`src/rtl/step_command_engine.sv`:
```
// step_command_engine: decodes 32-bit host command words and runs NUM_MOTORS
// independent step generators (divisor, direction, microsteps, step budget).
module step_command_engine #(
  parameter int NUM_MOTORS  = 2,
  parameter int DIV_WIDTH   = 24,
  parameter int COUNT_WIDTH = 24,
  parameter int DEFAULT_DIV = 50000
) (
  input  logic                    CLK,
  input  logic                    resetn,
  input  logic                    word_received,
  input  logic [31:0]             word_data_received,
  output logic [31:0]             word_send_data,
  output logic [NUM_MOTORS-1:0]   step,
  output logic [NUM_MOTORS-1:0]   dir,
  output logic [3*NUM_MOTORS-1:0] microsteps,
  output logic [NUM_MOTORS-1:0]   busy,
  output logic [NUM_MOTORS-1:0]   move_done
);
  typedef enum logic {IDLE, RUN} state_t;
  state_t                 state_q [NUM_MOTORS];
  state_t                 state_d [NUM_MOTORS];
  logic [DIV_WIDTH-1:0]   div_q   [NUM_MOTORS];
  logic [DIV_WIDTH-1:0]   div_d   [NUM_MOTORS];
  logic [DIV_WIDTH-1:0]   cnt_q   [NUM_MOTORS];
  logic [DIV_WIDTH-1:0]   cnt_d   [NUM_MOTORS];
  logic [COUNT_WIDTH-1:0] rem_q   [NUM_MOTORS];
  logic [COUNT_WIDTH-1:0] rem_d   [NUM_MOTORS];
  logic [2:0]             ustep_q [NUM_MOTORS];
  logic [2:0]             ustep_d [NUM_MOTORS];
  logic [NUM_MOTORS-1:0]  dir_q, dir_d, step_q, step_d, done_q, done_d;
  logic                   error_q, error_d;
  logic [31:0]            resp_q, resp_d;
  logic [3:0]             op, ch;
  logic [23:0]            pl;
  assign op = word_data_received[31:28];
  assign ch = word_data_received[27:24];
  assign pl = word_data_received[23:0];
  always_comb begin
    state_d = state_q;
    div_d   = div_q;
    cnt_d   = cnt_q;
    rem_d   = rem_q;
    ustep_d = ustep_q;
    dir_d   = dir_q;
    step_d  = '0;
    done_d  = '0;
    error_d = error_q;
    resp_d  = resp_q;
    for (int c = 0; c < NUM_MOTORS; c++) begin
      if (state_q[c] == RUN && cnt_q[c] >= div_q[c]) begin
        step_d[c] = 1'b1;
        cnt_d[c]  = '0;
        rem_d[c]  = rem_q[c] - 1'b1;
        if (rem_q[c] == COUNT_WIDTH'(1)) begin
          state_d[c] = IDLE;
          done_d[c]  = 1'b1;
        end
      end else begin
        cnt_d[c] = (state_q[c] == RUN) ? cnt_q[c] + 1'b1 : '0;
      end
    end
    if (word_received) begin
      resp_d = word_data_received;
      // Status reports the error seen before this word; any new error below overrides the clear.
      if (op == 4'h7) begin
        resp_d  = {4'h7, 4'h0, error_q, 15'b0, 8'(busy)};
        error_d = 1'b0;
      end
      if (op >= 4'h1 && op <= 4'h6 && ch >= 4'(NUM_MOTORS)) error_d = 1'b1;
      for (int c = 0; c < NUM_MOTORS; c++) begin
        if (ch == 4'(c)) begin
          if (op == 4'h1 || op == 4'h2) begin
            if (state_q[c] == RUN) error_d = 1'b1;
            else if (pl[COUNT_WIDTH-1:0] != '0) begin
              state_d[c] = RUN;
              rem_d[c]   = pl[COUNT_WIDTH-1:0];
              dir_d[c]   = (op == 4'h2);
              cnt_d[c]   = '0;
            end
          end
          if (op == 4'h3) div_d[c] = (pl[DIV_WIDTH-1:0] == '0) ? DIV_WIDTH'(1) : pl[DIV_WIDTH-1:0];
          if (op == 4'h4) ustep_d[c] = pl[2:0];
          if (op == 4'h5) begin
            state_d[c] = IDLE;
            rem_d[c]   = '0;
            cnt_d[c]   = '0;
            step_d[c]  = 1'b0;
            done_d[c]  = 1'b0;
          end
          if (op == 4'h6) resp_d = {4'h6, ch, 24'(rem_q[c])};
        end
      end
    end
  end
  always_comb begin
    busy       = '0;
    microsteps = '0;
    for (int c = 0; c < NUM_MOTORS; c++) begin
      busy[c]            = (state_q[c] == RUN);
      microsteps[3*c +: 3] = ustep_q[c];
    end
  end
  assign step           = step_q;
  assign dir            = dir_q;
  assign move_done      = done_q;
  assign word_send_data = resp_q;
  always_ff @(posedge CLK or negedge resetn) begin
    if (!resetn) begin
      for (int c = 0; c < NUM_MOTORS; c++) begin
        state_q[c] <= IDLE;
        div_q[c]   <= DIV_WIDTH'(DEFAULT_DIV);
        cnt_q[c]   <= '0;
        rem_q[c]   <= '0;
        ustep_q[c] <= 3'd1;
      end
      dir_q   <= '0;
      step_q  <= '0;
      done_q  <= '0;
      error_q <= 1'b0;
      resp_q  <= '0;
    end else begin
      state_q <= state_d;
      div_q   <= div_d;
      cnt_q   <= cnt_d;
      rem_q   <= rem_d;
      ustep_q <= ustep_d;
      dir_q   <= dir_d;
      step_q  <= step_d;
      done_q  <= done_d;
      error_q <= error_d;
      resp_q  <= resp_d;
    end
  end
endmodule

```
`config.mk`:
```
export PLATFORM = ihp-sg13g2
export DESIGN_NAME = step_command_engine
export DESIGN_NICKNAME = d
export VERILOG_FILES = /design/src/rtl/step_command_engine.sv
export SDC_FILE = /design/constraint.sdc
export NUM_CORES = 1
export LEC_CHECK = 0
export BUFFER_PORTS_ARGS = -buffer_cell sg13g2_buf_2
export CORE_UTILIZATION = 35
export CTS_BUF_LIST = sg13g2_buf_8
export CTS_CLUSTER_SIZE = 4
export DETAILED_ROUTE_END_ITERATION = 12
export PLACE_DENSITY = 0.58
export SLEW_MARGIN = 20
export SYNTH_ARGS = -nofsm -noshare
export SYNTH_HDL_FRONTEND = slang
export SYNTH_SLANG_ARGS = --single-unit
export TNS_END_PERCENT = 20
```
`constraint.sdc`:
```
create_clock -name CLK -period 1.9 [get_ports CLK]
set_input_delay 0.285 -clock CLK [delete_from_list [all_inputs] [get_ports CLK]]
set_output_delay 0.285 -clock CLK [all_outputs]
set_load 0.02 [all_outputs]
```
`ihp-sg13g2_excerpts/config.mk`:
```
# From ihp-sg13g2/config.mk (excerpt)
# A value set with ?= is a default, which the design's own settings replace.
export DONT_USE_CELLS += \
sg13g2_lgcp_1 \
sg13g2_sighold \
sg13g2_slgcp_1 \
sg13g2_dfrbp_2
export CORE_MARGIN ?= 17.5
export PLACE_DENSITY ?= 0.65
export MIN_ROUTING_LAYER    ?= Metal2
export MAX_ROUTING_LAYER    ?= Metal5
```
`ihp-sg13g2_excerpts/tech.lef`:
```
# From ihp-sg13g2/lef/sg13g2_tech.lef (excerpt)
LAYER Metal2
  TYPE ROUTING ;
  DIRECTION VERTICAL ;
  PITCH 0.48 ;
  WIDTH 0.20 ;
END Metal2
LAYER Metal3
  TYPE ROUTING ;
  DIRECTION HORIZONTAL ;
  PITCH 0.42 ;
  WIDTH 0.20 ;
END Metal3
LAYER Metal4
  TYPE ROUTING ;
  DIRECTION VERTICAL ;
  PITCH 0.48 ;
  WIDTH 0.20 ;
END Metal4
LAYER Metal5
  TYPE ROUTING ;
  DIRECTION HORIZONTAL ;
  PITCH 0.42 ;
  WIDTH 0.20 ;
END Metal5
# From ihp-sg13g2/lef/sg13g2_stdcell.lef (excerpt)
SITE CoreSite
  CLASS CORE ;
  SIZE 0.48 BY 3.78 ;
END CoreSite
```
`ihp-sg13g2_excerpts/setRC.tcl`:
```
# From ihp-sg13g2/setRC.tcl (excerpt)
# kohm/um and pF/um, for estimates until the routed wires are extracted.
set_layer_rc -layer Metal2 -resistance 2.53519E-03 -capacitance 1.69121E-04
set_layer_rc -layer Metal3 -resistance 1.54329E-03 -capacitance 1.82832E-04
set_layer_rc -layer Metal4 -resistance 6.31424E-04 -capacitance 1.66454E-04
set_layer_rc -layer Metal5 -resistance 6.84051E-04 -capacitance 8.57431E-05
set_wire_rc -signal -resistance 2.07259E-03 -capacitance 1.73072E-04
set_wire_rc -clock -resistance 2.48603E-03 -capacitance 1.44812E-04
```
`ihp-sg13g2_excerpts/cells.lib`:
```
/* An excerpt, not the whole library; the values are those that the flow read. It holds, for a
   selection of cell families, the type with the most instances after synthesis of the first run.
   Some cells of the worst setup path after synthesis of the first run are included. Some of that
   path's arcs have their delay table, with only the index points near the path's slews and loads.
   Where several tables fit an arc's edges, the slowest sets its delay; tables that set no delay on
   this path are left out. The other tables are samples, cut to their first index points. Everything
   else is left out. */
/* ihp-sg13g2/lib/sg13g2_stdcell_typ_1p20V_25C.lib */
library (sg13g2_stdcell_typ_1p20V_25C) {
  delay_model : table_lookup;
  capacitive_load_unit (1,pf);
  leakage_power_unit : "1pW";
  time_unit : "1ns";
  voltage_unit : "1V";
  nom_temperature : 25;
  nom_voltage : 1.2;
  operating_conditions (sg13g2_stdcell_typ_1p20V_25C) {
    process : 1;
    temperature : 25;
    voltage : 1.2;
  }
  lu_table_template (TIMING_DELAY_7x7ds1) {
    variable_1 : input_net_transition;
    variable_2 : total_output_net_capacitance;
  }
  power_lut_template (passive_POWER_7x1ds1) {
    variable_1 : input_transition_time;
  }
  cell (sg13g2_and4_2) {
    area : 16.3296;
    pin (X) {
      direction : "output";
      function : "(A*B*C*D)";
      timing () {
        related_pin : "D";
        timing_sense : positive_unate;
        timing_type : combinational;
        cell_rise (TIMING_DELAY_7x7ds1) {
          index_1 ("0.0186, 0.0966");
          index_2 ("0.001, 0.0468");
          values ( \
            "0.16799, 0.266941", \
            "0.1966, 0.295924" \
          );
        }
      }
    }
    pin (A) {
      direction : "input";
      capacitance : 0.00237367;
    }
    pin (B) {
      direction : "input";
      capacitance : 0.00249258;
    }
    pin (C) {
      direction : "input";
      capacitance : 0.00249039;
    }
    pin (D) {
      direction : "input";
      capacitance : 0.0024971;
    }
  }
  cell (sg13g2_buf_1) {
    area : 7.2576;
    cell_leakage_power : 110.317;
    pin (X) {
      direction : "output";
      function : "A";
    }
    pin (A) {
      direction : "input";
      capacitance : 0.00226339;
    }
  }
  cell (sg13g2_buf_4) {
    area : 14.5152;
    pin (X) {
      direction : "output";
      function : "A";
      timing () {
        related_pin : "A";
        timing_sense : positive_unate;
        timing_type : combinational;
        cell_rise (TIMING_DELAY_7x7ds1) {
          index_1 ("0.0186, 0.0966, 0.174");
          index_2 ("0.001, 0.0936");
          values ( \
            "0.0708627, 0.146472", \
            "0.112562, 0.189354", \
            "0.142069, 0.221334" \
          );
        }
      }
    }
    pin (A) {
      direction : "input";
      capacitance : 0.00370215;
    }
  }
  cell (sg13g2_dfrbpq_1) {
    area : 48.9888;
    cell_leakage_power : 510.516;
    pin (Q) {
      direction : "output";
      function : "IQ";
      timing () {
        related_pin : "CLK";
        timing_sense : non_unate;
        timing_type : rising_edge;
        cell_rise (TIMING_DELAY_7x7ds1) {
          index_1 ("0.0186, 0.0966, 0.174");
          index_2 ("0.001, 0.0234, 0.039");
          values ( \
            "0.156312, 0.221556, 0.264872", \
            "0.193883, 0.259702, 0.303134", \
            "0.219552, 0.28525, 0.328671" \
          );
        }
      }
    }
    pin (CLK) {
      direction : "input";
      capacitance : 0.00276968;
      internal_power () {
        rise_power (passive_POWER_7x1ds1) {
          index_1 ("0.0186, 0.0966");
          values ( \
            "0.0110468, 0.0106605" \
          );
        }
      }
    }
    pin (D) {
      direction : "input";
      capacitance : 0.00141962;
    }
    pin (RESET_B) {
      direction : "input";
      capacitance : 0.00508666;
    }
    ff (IQ,IQN) {
      clear : "RESET_B'";
      clocked_on : "CLK";
      next_state : "D";
    }
  }
  cell (sg13g2_nand2_1) {
    area : 7.2576;
    cell_leakage_power : 81.2456;
    pin (Y) {
      direction : "output";
      function : "!(A*B)";
    }
    pin (A) {
      direction : "input";
      capacitance : 0.00288593;
    }
    pin (B) {
      direction : "input";
      capacitance : 0.00297812;
    }
  }
  cell (sg13g2_nand4_1) {
    area : 10.8864;
    pin (Y) {
      direction : "output";
      function : "!(A*B*C*D)";
      timing () {
        related_pin : "D";
        timing_sense : negative_unate;
        timing_type : combinational;
        cell_fall (TIMING_DELAY_7x7ds1) {
          index_1 ("0.0186, 0.0966, 0.174, 0.3294");
          index_2 ("0.001, 0.0234");
          values ( \
            "0.0829563, 0.26089", \
            "0.108794, 0.289985", \
            "0.1265, 0.313436", \
            "0.15249, 0.354015" \
          );
        }
      }
    }
    pin (A) {
      direction : "input";
      capacitance : 0.00287103;
    }
    pin (B) {
      direction : "input";
      capacitance : 0.00301034;
    }
    pin (C) {
      direction : "input";
      capacitance : 0.00302907;
    }
    pin (D) {
      direction : "input";
      capacitance : 0.00299934;
    }
  }
  cell (sg13g2_nor2_1) {
    area : 7.2576;
    cell_leakage_power : 82.9235;
    pin (Y) {
      direction : "output";
      function : "!(A+B)";
    }
    pin (A) {
      direction : "input";
      capacitance : 0.00304068;
    }
    pin (B) {
      direction : "input";
      capacitance : 0.00291906;
    }
  }
  cell (sg13g2_nor3_2) {
    area : 16.3296;
    pin (Y) {
      direction : "output";
      function : "!(A+B+C)";
      timing () {
        related_pin : "C";
        timing_sense : negative_unate;
        timing_type : combinational;
        cell_rise (TIMING_DELAY_7x7ds1) {
          index_1 ("0.0186, 0.0966");
          index_2 ("0.001, 0.0468");
          values ( \
            "0.0462979, 0.253526", \
            "0.0695274, 0.282839" \
          );
        }
      }
    }
    pin (A) {
      direction : "input";
      capacitance : 0.00575969;
    }
    pin (B) {
      direction : "input";
      capacitance : 0.0057518;
    }
    pin (C) {
      direction : "input";
      capacitance : 0.00557185;
    }
  }
  cell (sg13g2_xnor2_1) {
    area : 14.5152;
    pin (Y) {
      direction : "output";
      function : "!(A^B)";
      timing () {
        related_pin : "B";
        timing_sense : positive_unate;
        timing_type : combinational;
        when : "A";
        cell_rise (TIMING_DELAY_7x7ds1) {
          index_1 ("0.0186, 0.0966");
          index_2 ("0.001, 0.0234");
          values ( \
            "0.0680719, 0.134896", \
            "0.100331, 0.168662" \
          );
        }
      }
    }
    pin (A) {
      direction : "input";
      capacitance : 0.00562179;
    }
    pin (B) {
      direction : "input";
      capacitance : 0.00508831;
    }
  }
}
```
# Cells and area after synthesis of the first run, for the excerpt's cell types

Instances and area:

| cell             | number | total area (um2) |
|---|---|---|
| dfrbpq_1         | 191    | 9356.9 |
| nand2_1          | 110    | 798.3 |
| nor2_1           | 110    | 798.3 |
| buf_1            | 101    | 733.0 |
| xnor2_1          | 48     | 696.7 |
| nand4_1          | 30     | 326.6 |
| buf_4            | 5      | 72.6 |
| nor3_2           | 3      | 49.0 |
| and4_2           | 1      | 16.3 |
| other types (26) | 684    | 7371.2 |
| all cells        | 1283   | 20219.0 |

# Slew, load and delay along the worst setup path after synthesis of the first run

Ideal clock, no wire load.

Path kind: register -> register
Clock arrival at the launching flip-flop: 0.0000 ns

Arcs:

| cell     | pins     | edges        | input slew (ns) | fanout | load capacitance (pF) | cell delay (ns) |
|---|---|---|---|---|---|---|
| dfrbpq_1 | CLK to Q | rise to rise | 0.0000          | 1      | 0.0087                | 0.1698 |
| buf_8    | A to X   | rise to rise | 0.0467          | 5      | 0.0204                | 0.0772 |
| and4_1   | D to X   | rise to rise | 0.0250          | 1      | 0.0039                | 0.1526 |
| buf_4    | A to X   | rise to rise | 0.0426          | 4      | 0.0139                | 0.0943 |
| and4_2   | D to X   | rise to rise | 0.0323          | 3      | 0.0108                | 0.1942 |
| nand4_1  | D to Y   | rise to fall | 0.0575          | 4      | 0.0161                | 0.2167 |
| nor4_2   | D to Y   | fall to rise | 0.2090          | 4      | 0.0144                | 0.1968 |
| nand4_1  | D to Y   | rise to fall | 0.2001          | 1      | 0.0036                | 0.1524 |
| buf_4    | A to X   | fall to fall | 0.0877          | 7      | 0.0298                | 0.1158 |
| nor3_2   | C to Y   | fall to rise | 0.0393          | 2      | 0.0082                | 0.0853 |
| xnor2_1  | B to Y   | rise to rise | 0.0900          | 1      | 0.0030                | 0.1037 |
| nor2_1   | B to Y   | rise to fall | 0.0665          | 1      | 0.0014                | 0.0363 |

Arrival time: 1.5950 ns
Required time: 1.7762 ns
Setup slack: 0.1813 ns

==> impl_metrics.ini, run 1 <==
[power_and_ir_drop]
total_leakage_power_uw = 2.27
comb_power_share = 0.092
pwr_density_cell_nw_per_um2 = 436
power.share.clock = 0.309
p_total_uw = 9910
internal_power_uw = 8030
power.switching_fraction = 0.190
pwr-share-seq = 0.599
worst_ir_drop_vdd_mv = 5.33
power_switching_uw = 1880

[worst_setup_path]
crit_slowest_cell = sg13g2_nor4_2
worst_path_most_repeated_cell = sg13g2_nor4_2
worst-path-buf-inv = 0
cp_data_arrival_time_ps = 1950
critical_path_class = flip-flop to flip-flop
startpoint_type = flip-flop
worst-path-max-fanout = 5
critical-path-top-delay-family = simple AND/OR/NAND/NOR gates
timing.critical_path.to_type = flip-flop
cp.required_ps = 2100
slowest_delay_ps = 230
chain_of_cells_forming_the_critical_path = nor4_2, and4_1, nand4_1, nor4_2, nand2b_1, nor4_1, nand2_1, a21o_1

[synth]
syn_area_um2 = 20200
postSynth.topFlopCell = sg13g2_dfrbpq_1
synth-seq-area-share = 0.463
post_synth_inst_count = 1283
yosys_warnings = 1
ys_seq_elements = 191
yosys.area.top_type_share = 0.463
synth_most_common_cell = sg13g2_dfrbpq_1
postSynthAreaPerCell_um2 = 15.8
ys_top_cells_by_count = sg13g2_dfrbpq_1 (191), sg13g2_nand2_1 (110), sg13g2_nor2_1 (110), sg13g2_buf_1 (101), sg13g2_o21ai_1 (87)
ys_top_cells_by_area = sg13g2_dfrbpq_1 (46%), sg13g2_mux2_1 (6.9%), sg13g2_nand2_1 (3.9%)
synth.largest_area_cell = sg13g2_dfrbpq_1
mappedNetlistNets = 1318
ys_types = 35

[floorplan]
start_util = 0.354
std_cell_rows = 63
placeableCoreArea_um2 = 57200
die-width_um = 275
tap_cells = 0
die_area_um2 = 75800
io-pin-count = 81
floorplan.die.height_um = 275

[placed_design]
dp_hpwl_um = 36900
place_inst = 1428
number_of_input_and_output_port_buffers_inserted = 80
gp_routability_congestion = 0.523

[routing]
dr_total_vias = 9612
post_drt_via_cell_ratio = 6.50
drtAntennaViolNets = 0
drt_first_pass_iters = 5
drc_errors_left = 0
postRouteWirelength_um = 47400
detail_route.iter0.violations = 628
wirelength_per_cell_um = 32.1

[timing]
slew-limit-headroom = 0.839
timing.final.crit_share = 0.922
slew_limit_fails = 0
tightest_slew_ps = 403
final_hold_viol_count = 0
finalClockSkew_ps = 14.7
setup_viol = 0
fin_setup_tns_ps = 0
max_freq_mhz = 571
grt_setup_unrepaired = yes
post-route-min-period_ps = 1750
fanout_violations = 1

[global_route]
grt_pass1_vias = 9761
grt_antenna_before_repair = 0
groute.usage.overall = 0.0817
grt-ovfl-total = 0
grt_start_max_net_pins = 17
grt_first_pass_wirelength_um = 71300

[cells_and_area]
stdcell_count = 1479
antenna_cells = 0
final_net_count = 1515
layout-area-overhead-vs-synth_pct = 12.5
final_layout_size_suffix_gt1_frac = 0.124

[clocking]
clock-root-buffer = sg13g2_buf_8
clock_tree.htree_level_count = 5
cts_sinks = 191
cts_hold_buffers = 0
clk_pin_slew_worst_paths_ps = 30
worstSkewPairLatency_ps = 310
cts_tree = done
cts.path.max_buffers = 3
cts_buffers = 49

[outcome]
status = finished with violations
failed_checks = fanout limit

[flow_run]
cap_viol_max_count = 0

[min_path]
min-delay-path-class = primary input to flip-flop
==> power groups by stage <==
stage          sequential, uW  clock (uW)  combinational (uW)
4_1_cts                  5940        3100                 914
2_1_floorplan            5950           0                 552
3_5_place_dp             5990           0                 910
3_3_place_gp             5980           0                 896
5_1_grt                  5970        3270                1020
6_report                 5940        3070                 910
==> worst register-to-register path, delay by kind of cell, from the launching register on <==
kind / cells / stage delay [ps]
AOI/OAI and AO/OA: 1 / 130
DFF: 1 / 220
and+or+nand+nor: 7 / 1300
==> metrics by stage <==
step / utilization / area (um2) / worst slack (ps) / hold slack [ps]
after floorplan: - / 20200 / 181 / 263
after global placement: 0.376 / 21500 / 84.0 / 277
after detailed placement: 0.376 / 21500 / 61.1 / 283
after CTS: 0.397 / 22700 / 63.4 / 126
after global routing: 0.398 / 22700 / -1.75 / 117
final: 0.398 / 22700 / 148 / 154
==> what timing repair did <==
item                                    4_1_cts  5_1_grt
setup buffers                                 0        1
gates resized for setup                       0       11
endpoints found under the setup margin        0       55
==> cells by family after synthesis <==
family                    after synthesis  share of synthesized area
xor gates and xnor gates               74                     0.0531
buffers and inverters                 176                     0.0651
muxes                                  77                     0.0691
and+or+nand+nor                       565                      0.251
DFF                                   191                      0.463
AOI/OAI and AO/OA                     200                     0.0989
==> area by class of cell <==
class                   instances  area [um2]
fillers                      3567       34400
multi-input cells             916        9600
flip-flops and latches        191        9360
repair buffers                272        2360
clock buffers                  49        1160
inverters                      50         272
clock inverters                 1        5.44
==> flip-flops by register name (all words and copies together) (netlist names), 6 cells and up <==
register	flops
rem_q	48
cnt_q	48
word_send_data	32
microsteps	6
div_q	48
==> layout by cell type, fill, tap and decap left out, drive strengths merged <==
master,n
xnor2,48
nor2,111
and3,5
and4,9
nor3,30
xor2,26
or2,20
a21o,15
nand3b,21
o21ai,87
a221oi,16
nand2,110
inv,51
a22oi,18
dfrbpq,191
buf,321
nand2b,34
nor4,23
and2,30
nor2b,50
a21oi,64
nand3,84
or3,3
or4,5
nand4,30
mux2,77
==> final timing paths <==
check / from / end / slack [ps] / cells past startpoint
setup / recovery: rem_q[13] / busy[1] / 150 / 8
hold reg to reg: word_send_data[26] / word_send_data[26] / 290 / 2
hold / removal: word_data_received[26] / word_send_data[26] / 150 / 3
min in group asynchronous: resetn / rem_q[7] / 270 / 1
setup reg to reg: rem_q[13] / busy[1] / 150 / 8
max in group asynchronous: resetn / cnt_q[44] / 960 / 4
==> metal layers <==
metal | routed length [um] | share of wire | up-vias | global-route usage
Metal5 | 74 | 0.0016 | - | 0
Metal2 | 23900 | 0.50 | 4466 | 0.194
Metal3 | 21700 | 0.46 | 229 | 0.135
Metal1 | - | - | 4912 | -
Metal4 | 1710 | 0.036 | 5 | 0.00373
No activity file was read; power rests on OpenSTA's default activity.
==> run 2, diff against run 1 <==
Settings changed: PLACE_DENSITY 0.58 to not set.
==> run 2 against run 1 <==
Effect of this change:
- the run still ends with fanout limit unresolved
- combinational power down 3.3%
- die area unchanged
- clock power about the same
- highest routed layer is now Metal4
==> impl_metrics.ini, run 2 (synthesized netlist as in run 1, its figures left out) <==
[outcome]
status = finished with violations
failed_checks = fanout limit

[power_and_ir_drop]
p_total_uw = 9910
total_leakage_power_uw = 2.27
worst_ir_drop_vdd_mv = 9.07
pwr_density_cell_nw_per_um2 = 439

[routing]
detail_route.iter0.violations = 518
wirelength_per_cell_um = 31.3
postRouteWirelength_um = 45900
dr_total_vias = 9524
drtAntennaViolNets = 0
post_drt_via_cell_ratio = 6.50
drc_errors_left = 0
drt_first_pass_iters = 5

[floorplan]
io-pin-count = 81
die_area_um2 = 75800
placeableCoreArea_um2 = 57200
tap_cells = 0
die-width_um = 275
std_cell_rows = 63
start_util = 0.354
floorplan.die.height_um = 275

[cells_and_area]
final_net_count = 1502
final_area_um2 = 22600
largest_registers = cnt_q (48), div_q (48), rem_q (48)
fillCellCount = 3584
final_util = 0.395
final_layout_size_suffix_gt1_frac = 0.127
mostFrequentLayoutCell = sg13g2_dfrbpq_1
layout_common_cells = sg13g2_dfrbpq_1 (191), sg13g2_buf_1 (139), sg13g2_nand2_1 (110), sg13g2_nor2_1 (110), sg13g2_buf_2 (108)
layout-area-overhead-vs-synth_pct = 11.7
stdcell_count = 1466
antenna_cells = 0

[clocking]
worstSkewPairLatency_ps = 310
clock_tree.htree_level_count = 5
clk_pin_slew_worst_paths_ps = 30
cts.path.max_buffers = 3
cts_tree = done
cts_buffers = 49
clock-root-buffer = sg13g2_buf_8
cts_sinks = 191

[timing]
slew-limit-headroom = 0.810
setup_viol = 0
tightest_slew_ps = 476
timing.final.crit_share = 0.942
finalHoldWorstSlack_ps = 162
fanout_violations = 1
grt_setup_unrepaired = yes
post-route-min-period_ps = 1790
slew_limit_fails = 0
finalClockSkew_ps = 4.80
final_hold_viol_count = 0
max_freq_mhz = 559

[global_route]
grt_antenna_before_repair = 0
groute.usage.overall = 0.0791
grt_pass1_vias = 9807
grt_start_max_net_pins = 17
grt-ovfl-total = 0
grt_first_pass_wirelength_um = 69400

[placed_design]
place_inst = 1413
dp_hpwl_um = 35700
number_of_input_and_output_port_buffers_inserted = 80
placement.cell_area_um2 = 21400
gp_routability_congestion = 0.531

[worst_setup_path]
critical_path_class = flip-flop to flip-flop
crit_start = rem_q[13]
startpoint_type = flip-flop
cp_data_arrival_time_ps = 1990
timing.critical_path.to_type = flip-flop
crit-reg2reg-launch = rem_q[13]
worst-path-max-fanout = 5
cp.required_ps = 2100

[min_path]
min-delay-path-class = primary input to flip-flop
hp-start = word_data_received[25]

[flow_run]
cap_viol_max_count = 0
run 2: repair_timing:
| item | CTS | global route |
|---|---|---|
| gates resized for setup | 1 | 7 |
| setup buffers | 1 | 2 |
| hold buffers | 0 | 0 |
| endpoints found under the setup margin | 24 | 51 |
| pin swaps | 1 | 3 |
run 2: worst paths after layout:
kind                       slack, ps                  to  cells after the start
max                              110             busy[1]                      8
min                              160  word_send_data[25]                      3
max reg2reg                      110             busy[1]                      8
min reg2reg                      280       microsteps[3]                      2
max in group asynchronous       1110           div_q[19]                      4
min in group asynchronous        280            rem_q[0]                      2
run 2: layer usage:
layer / wire (um) / vias up / part of all wire / global-route usage
Metal3: 21600 / 278 / 0.47 / 0.135
Metal2: 22300 / 4362 / 0.49 / 0.183
Metal5: 0 / - / 0 / 0
Metal1: - / 4884 / - / -
Metal4: 1920 / 0 / 0.042 / 0.00344
run 2: cell type report:
cell class	instances	area (um2)	share of cell area
Clock buffer	49	1160	0.0512
Clock inverter	1	5.44	0.000241
Inverter	50	272	0.0120
Multi-Input combinational cell	916	9600	0.425
Sequential cell	191	9360	0.414
Timing Repair Buffer	259	2210	0.0977
run 2: critical path: stages (launching register included):
cell and delay (ps):
sg13g2_dfrbpq_1 240, sg13g2_nor4_2 260, sg13g2_and4_1 260, sg13g2_nand4_1 190, sg13g2_nor4_2 170, sg13g2_nand2b_1 180
sg13g2_nor4_2 170, sg13g2_nand2_1 90, sg13g2_a21o_1 120
run 2: metrics by stage:
| step | setup slack, ps | setup TNS [ps] |
|---|---|---|
| finish | 111 | 0 |
| floorplan | 181 | 0 |
| global placement | 68.9 | 0 |
| detailed placement | -0.511 | -0.511 |
| CTS | 63.9 | 0 |
| global route | -3.38 | -3.38 |
run 2: power by group:
| group | total, uW | internal [uW] | switching [uW] |
|---|---|---|---|
| Clock | 3070 | 1890 | 1180 |
| Combinational | 880 | 380 | 501 |
| Sequential | 5960 | 5750 | 211 |
